$ cat src/rtl/ram_port_master_pkg.sv
// rtl/ram_port_master_pkg.sv - shared defaults, response entry and FIFO sizing for ram_port_master
// Optional feature macro: RAM_PORT_MASTER_WR_ACK_EN (write acknowledge responses)
package ram_port_master_pkg;

   localparam int RPM_DATA_WIDTH = 8;
   localparam int RPM_ADDR_WIDTH = 8;
   localparam int RPM_RSP_DEPTH  = 2;

   // Count must represent DEPTH itself, hence one bit beyond the pointer width.
   function automatic int rsp_cnt_width(input int depth);
      return $clog2(depth) + 1;
   endfunction

   localparam int RPM_CNT_WIDTH = rsp_cnt_width(RPM_RSP_DEPTH);

   typedef struct packed {
`ifdef RAM_PORT_MASTER_WR_ACK_EN
      logic                      wr;
`endif
      logic [RPM_DATA_WIDTH-1:0] data;
   } rsp_entry_t;

endpackage

$ cat src/rtl/ram_port_master_rsp_fifo.sv
// rtl/ram_port_master_rsp_fifo.sv - response FIFO with push/pop/count and registered head
// Holds one flat entry per response; the top packs the optional write flag above the data.
module ram_port_master_rsp_fifo
   import ram_port_master_pkg::*;
#(
   parameter int WIDTH = RPM_DATA_WIDTH,
   parameter int DEPTH = RPM_RSP_DEPTH,
   parameter int CNT_W = rsp_cnt_width(DEPTH)
) (
   input  logic             clk,
   input  logic             rst,
   input  logic             push,
   input  logic [WIDTH-1:0] push_data,
   input  logic             pop,
   output logic [WIDTH-1:0] head,
   output logic [CNT_W-1:0] count
);

   localparam int PTR_W = $clog2(DEPTH);

   logic [PTR_W-1:0] wr_ptr_q, wr_ptr_d;
   logic [PTR_W-1:0] rd_ptr_q, rd_ptr_d;
   logic [CNT_W-1:0] count_q, count_d;
   logic [WIDTH-1:0] mem_q [DEPTH];
   logic [WIDTH-1:0] mem_d [DEPTH];

   always_comb begin
      mem_d    = mem_q;
      wr_ptr_d = wr_ptr_q;
      rd_ptr_d = rd_ptr_q;
      count_d  = count_q;
      if (push) begin
         mem_d[wr_ptr_q] = push_data;
         wr_ptr_d        = wr_ptr_q + 1'b1;
      end
      if (pop) begin
         rd_ptr_d = rd_ptr_q + 1'b1;
      end
      case ({push, pop})
         2'b10:   count_d = count_q + 1'b1;
         2'b01:   count_d = count_q - 1'b1;
         default: count_d = count_q;
      endcase
   end

   always_ff @(posedge clk) begin
      if (rst) begin
         wr_ptr_q <= '0;
         rd_ptr_q <= '0;
         count_q  <= '0;
      end else begin
         wr_ptr_q <= wr_ptr_d;
         rd_ptr_q <= rd_ptr_d;
         count_q  <= count_d;
      end
   end

   always_ff @(posedge clk) begin
      mem_q <= mem_d;
   end

   assign head  = mem_q[rd_ptr_q];
   assign count = count_q;

endmodule

$ cat src/rtl/ram_port_master.sv
// rtl/ram_port_master.sv - request/response initiator for one port of the dual-port RAM
// Optional feature macro: RAM_PORT_MASTER_WR_ACK_EN (writes also return an acknowledge)
module ram_port_master
   import ram_port_master_pkg::*;
#(
   parameter int DATA_WIDTH = RPM_DATA_WIDTH,
   parameter int ADDR_WIDTH = RPM_ADDR_WIDTH,
   parameter int RSP_DEPTH  = RPM_RSP_DEPTH
) (
   input  logic                  clk,
   input  logic                  rst,
   input  logic                  req_valid,
   output logic                  req_ready,
   input  logic                  req_we,
   input  logic [ADDR_WIDTH-1:0] req_addr,
   input  logic [DATA_WIDTH-1:0] req_data,
   output logic                  rsp_valid,
   input  logic                  rsp_ready,
   output logic [DATA_WIDTH-1:0] rsp_data,
`ifdef RAM_PORT_MASTER_WR_ACK_EN
   output logic                  rsp_wr,
`endif
   output logic [ADDR_WIDTH-1:0] ram_addr,
   output logic [DATA_WIDTH-1:0] ram_data,
   output logic                  ram_we,
   input  logic [DATA_WIDTH-1:0] ram_q
);

   localparam int CNT_W = rsp_cnt_width(RSP_DEPTH);
`ifdef RAM_PORT_MASTER_WR_ACK_EN
   localparam int ENTRY_W = DATA_WIDTH + 1;
`else
   localparam int ENTRY_W = DATA_WIDTH;
`endif

   logic               inflight_q, inflight_d;
`ifdef RAM_PORT_MASTER_WR_ACK_EN
   logic               inflight_wr_q, inflight_wr_d;
`endif
   logic               accept;
   logic               pop;
   logic [CNT_W-1:0]   count;
   logic [CNT_W:0]     occupancy;
   logic [ENTRY_W-1:0] head;
   logic [ENTRY_W-1:0] push_entry;

   always_comb begin
      rsp_valid = !rst && (count != '0);
      pop       = rsp_valid && rsp_ready;
      // Slots already promised: queued + the read whose data arrives next cycle, minus today's pop.
      occupancy = {1'b0, count} + {{CNT_W{1'b0}}, inflight_q} - {{CNT_W{1'b0}}, pop};
      req_ready = !rst && (occupancy < (CNT_W+1)'(RSP_DEPTH));
      accept    = req_valid && req_ready;
      ram_addr  = req_addr;
      ram_data  = req_data;
      ram_we    = accept && req_we;
      rsp_data  = head[DATA_WIDTH-1:0];
`ifdef RAM_PORT_MASTER_WR_ACK_EN
      inflight_d    = accept;
      inflight_wr_d = accept && req_we;
      push_entry    = {inflight_wr_q, ram_q};
      rsp_wr        = rsp_valid && head[DATA_WIDTH];
`else
      inflight_d    = accept && !req_we;
      push_entry    = ram_q;
`endif
   end

   always_ff @(posedge clk) begin
      if (rst) begin
         inflight_q    <= 1'b0;
`ifdef RAM_PORT_MASTER_WR_ACK_EN
         inflight_wr_q <= 1'b0;
`endif
      end else begin
         inflight_q    <= inflight_d;
`ifdef RAM_PORT_MASTER_WR_ACK_EN
         inflight_wr_q <= inflight_wr_d;
`endif
      end
   end

   ram_port_master_rsp_fifo #(
      .WIDTH (ENTRY_W),
      .DEPTH (RSP_DEPTH),
      .CNT_W (CNT_W)
   ) u_fifo (
      .clk       (clk),
      .rst       (rst),
      .push      (inflight_q),
      .push_data (push_entry),
      .pop       (pop),
      .head      (head),
      .count     (count)
   );

endmodule

$ cat config.mk
export PLATFORM = asap7
export DESIGN_NAME = ram_port_master
export DESIGN_NICKNAME = d
export VERILOG_FILES = /design/src/rtl/ram_port_master_pkg.sv /design/src/rtl/ram_port_master_rsp_fifo.sv /design/src/rtl/ram_port_master.sv
export SDC_FILE = /design/constraint.sdc
export NUM_CORES = 1
export LEC_CHECK = 0
export BUFFER_PORTS_ARGS = -buffer_cell BUFx2_ASAP7_75t_R
export CAP_MARGIN = 20
export CORE_ASPECT_RATIO = 0.5
export CORE_MARGIN = 0.5
export CORE_UTILIZATION = 48
export CORNER = WC
export CTS_CLUSTER_DIAMETER = 30
export CTS_CLUSTER_SIZE = 16
export DETAILED_ROUTE_END_ITERATION = 10
export GPL_TIMING_DRIVEN = 1
export PLACE_DENSITY = 0.85
export SETUP_SLACK_MARGIN = 2.0
export SYNTH_ARGS = -nofsm -noshare
export SYNTH_HDL_FRONTEND = slang
export SYNTH_HIERARCHICAL = 1
export SYNTH_MINIMUM_KEEP_SIZE = 0
export SYNTH_SLANG_ARGS = --single-unit
export TNS_END_PERCENT = 30
$ cat constraint.sdc
# times in ps, capacitances in fF
create_clock -name clk -period 400 [get_ports clk]
set_input_delay 40 -clock clk [delete_from_list [all_inputs] [get_ports clk]]
set_output_delay 40 -clock clk [all_outputs]
set_load 2 [all_outputs]
==> impl_metrics.yaml <==
logic_synthesis:
  netlist.top_cell.by_area: "DFFHQNx1"
  syn_area_per_cell_sq_um: 0.121
  synthSimpleGateAreaFrac_pct: 22.8
  ys_seq_area_share_pct: 38.6
  post_synth_main_area_contributors: "DFFHQNx1 39%, OA21x2 12%, NAND2x1 8.8%"
  yosys_register_bits: 21
  synthesized_area_sq_um: 15.9
  distinct_cells_synth: 21
  gate_count_post_synth: 131
  postSynthNetCount: 160
  synth.yosys.warnings: 33
  synth-compound-area-share_pct: 19.6
  synth_adder_area_share_pct: 0
  synthXorXnorAreaFrac_pct: 3.03
  synth_top_area_share_pct: 38.6
  synth_comb_area_leader: "simple AND/OR/NAND/NOR gates"
cts:
  htreeDepth: 1
  tritoncts_num_sinks: 21
  root_buffer: "BUFx2"
  clk_latency_ps: 68
  worst_setup_hold_path_clk_slew_ps: 53
  clk_path_buf_depth: 2
  cts-buffers-inserted: 3
  tritoncts: "done"
  post-cts-setup-buffers: 0
power_and_ir_drop:
  cell_pwr_density_mw_per_mm2: 7990
  design_power_total_uw: 143
  leakagePower_nw: 213
  ir_worst_vdd_uv: 2350
die:
  core.rowCount: 14
  floorplan.initialDensity_pct: 52.2
  die_height_um: 5.07
  core_area_sq_um: 30.4
  io-pin-count: 56
  design.die.area_sq_um: 46.2
  fp.dieW_um: 9.13
timing:
  setup_total_negative_slack_ps: 0
  slew_violations: 0
  number_of_failing_setup_endpoints_in_the_final_timing_report: 0
  worst_slew_pin_slew_ps: 128
  largest_clock_skew_in_the_final_design_ps: 3.59
  fin_worst_hold_slack_ps: 17.9
  clock.fmax_ghz: 2.63
  min_period_over_period_pct: 95.0
  grt_setup_unrepaired: "false"
  final.setup.worst_slack_ps: 19.8
  post-route-min-period_ps: 380
  timing.max_slew.rel_slack_pct: 59.9
  timing.final.hold_violations: 0
placed_design:
  numPlacedInstances: 163
  routabilityCongestion: 0.475
  port_buffers: 23
  dpl.hpwl_um: 146
  place_worst_setup_slack_ps: 49.4
  placed_area_sq_um: 16.8
global_route:
  grt_start_max_net_pins: 18
  overflow: 0
  grt_pass1_vias: 949
  track_usage_pct: 6.29
  wire_length_of_the_first_global_routing_pass_um: 367
worst_setup_path:
  slowest_stage: "DFFHQNx1"
  path_delay_family: "flip-flops"
  cp.required_ps: 360
  r2r-start: "u_fifo/count[1]"
  critPathKind: "register to output port"
  cp_num_buf_inv: 2
  setup.worst_path.start_class: "register"
  cp.arrival_ps: 340
  r2r_cells: 6
  critical_path.max_fanout: 3
  worst_path_most_repeated_cell: "OA21x2"
  worst_r2r_endpoint: "u_fifo/count[0]"
  end_kind: "output port"
  worst_setup_path_startpoint: "u_fifo/count[1]"
  r2r_setup_slack_ps: 54
  max_stage_delay_ps: 106
  number_of_gates_on_the_worst_path_with_buffers_counted: 5
  crit_chain: "INVx2 > OA21x2 > OA21x2 > NOR2x2 > BUFx2"
job:
  maxCapViolations: 0
finish:
  final_net_count: 179
  diode_insertion_count_for_antenna_repair: 0
  area_growth_syn_to_layout_pct: 13.1
  seq_area_sq_um: 6.12
  num-fill-cells: 150
  multiInputGateArea_sq_um: 7.20
  layout.core_utilization_pct: 59.0
  layout.cell_area.non_filler_sq_um: 17.9
  instances_no_fill: 177
  share_of_cells_above_drive_strength_1_pct: 51.0
run_status:
  result_of_the_run: "finished clean"
detailed_routing:
  postRouteWirelength_um: 202
  drt_drc_violations_left: 0
  routed_via_density: 5.59
  via_count: 989
  detailedRoute.firstIterationViolations: 10
  wl_per_cell_um: 1.14
  postRouteAntennaNets: 0
  first_pass_iters: 4
hold_path:
  worstHoldStart: "req_valid"
  hold_class: "input pin to register"
  hold_path_depth: 4
  hold-path-endpoint: "inflight_q"
[report_power, final]
part	switching, mW	internal [mW]
Combinational	0.0172	0.0263
Clock	0.0147	0.0143
Sequential	0.00687	0.0637
[cell usage in the layout, fill, tap and decap left out]
master    instances
AND2x2            3
AND3x1            2
AO21x1            7
AO21x2            2
AOI21x1           2
BUFx10            1
BUFx2            37
DFFHQNx1         21
INVx1            13
INVx2             3
INVx3             2
NAND2x1          16
NAND2x2           1
NOR2x1            8
NOR2x2            4
OA21x2           19
OAI21x1           1
OR2x2             1
OR3x1             3
XNOR2x2           3
[logic make-up (layout without fill, tap and decap cells)]
family          count (synthesis)  after routing
buf+inv                        38             56
compound gates                 31             31
simple gates                   38             38
xor+xnor                        3              3
flops                          21             21
[final cells by class]
class,instances,area share (%)
clock buffer,4,2.36
inverter,18,4.96
multi-input combinational,72,40.2
sequential,21,34.1
tap,28,4.55
timing repair buffer,34,13.8
[cells in the mapped netlist (all sizes together)]
cell	count
NOR2	12
INV	18
NAND2	17
BUF	20
XNOR2	3
AO21	9
AOI21	2
AND3	2
OR2	1
OAI21	1
DFFHQN	21
OR3	3
OA21	19
AND2	3
[registers in the layout (all words and copies together), names as in the netlist]
name and cells:
u_fifo/count 2, u_fifo/rd_ptr_q 1, u_fifo/wr_ptr_q 1, inflight_q 1
u_fifo/mem_q 16
[worst min-delay path: stages]
cell    delay (ps)
BUFx2           23
INVx1           13
OR3x1           26
NOR2x2          13
[worst max-delay path by stage]
stage	to	slack [ps]
floorplan	u_fifo/count[0]	50
global placement	u_fifo/count[0]	56
detailed placement	u_fifo/count[0]	49
CTS	ram_we	10
global route	rsp_data[0]	4
finish	ram_we	20
[timing repair]
item / CTS / global route
setup endpoints to repair: 0 / 1
gates resized for setup: 0 / 1
hold buffers: 9 / 1
endpoints found under the hold margin: 17 / 1
[layer usage]
layer | vias up | routed length, um | GRT usage [%]
M1 | 426 | - | -
M4 | 43 | 15 | 2.24
M7 | - | 0 | 0
M2 | 472 | 78 | 12.8
M5 | 2 | 15 | 3.43
M3 | 46 | 93 | 12.5
M6 | 0 | 0 | 0
No activity file was read; power rests on OpenSTA's default activity.
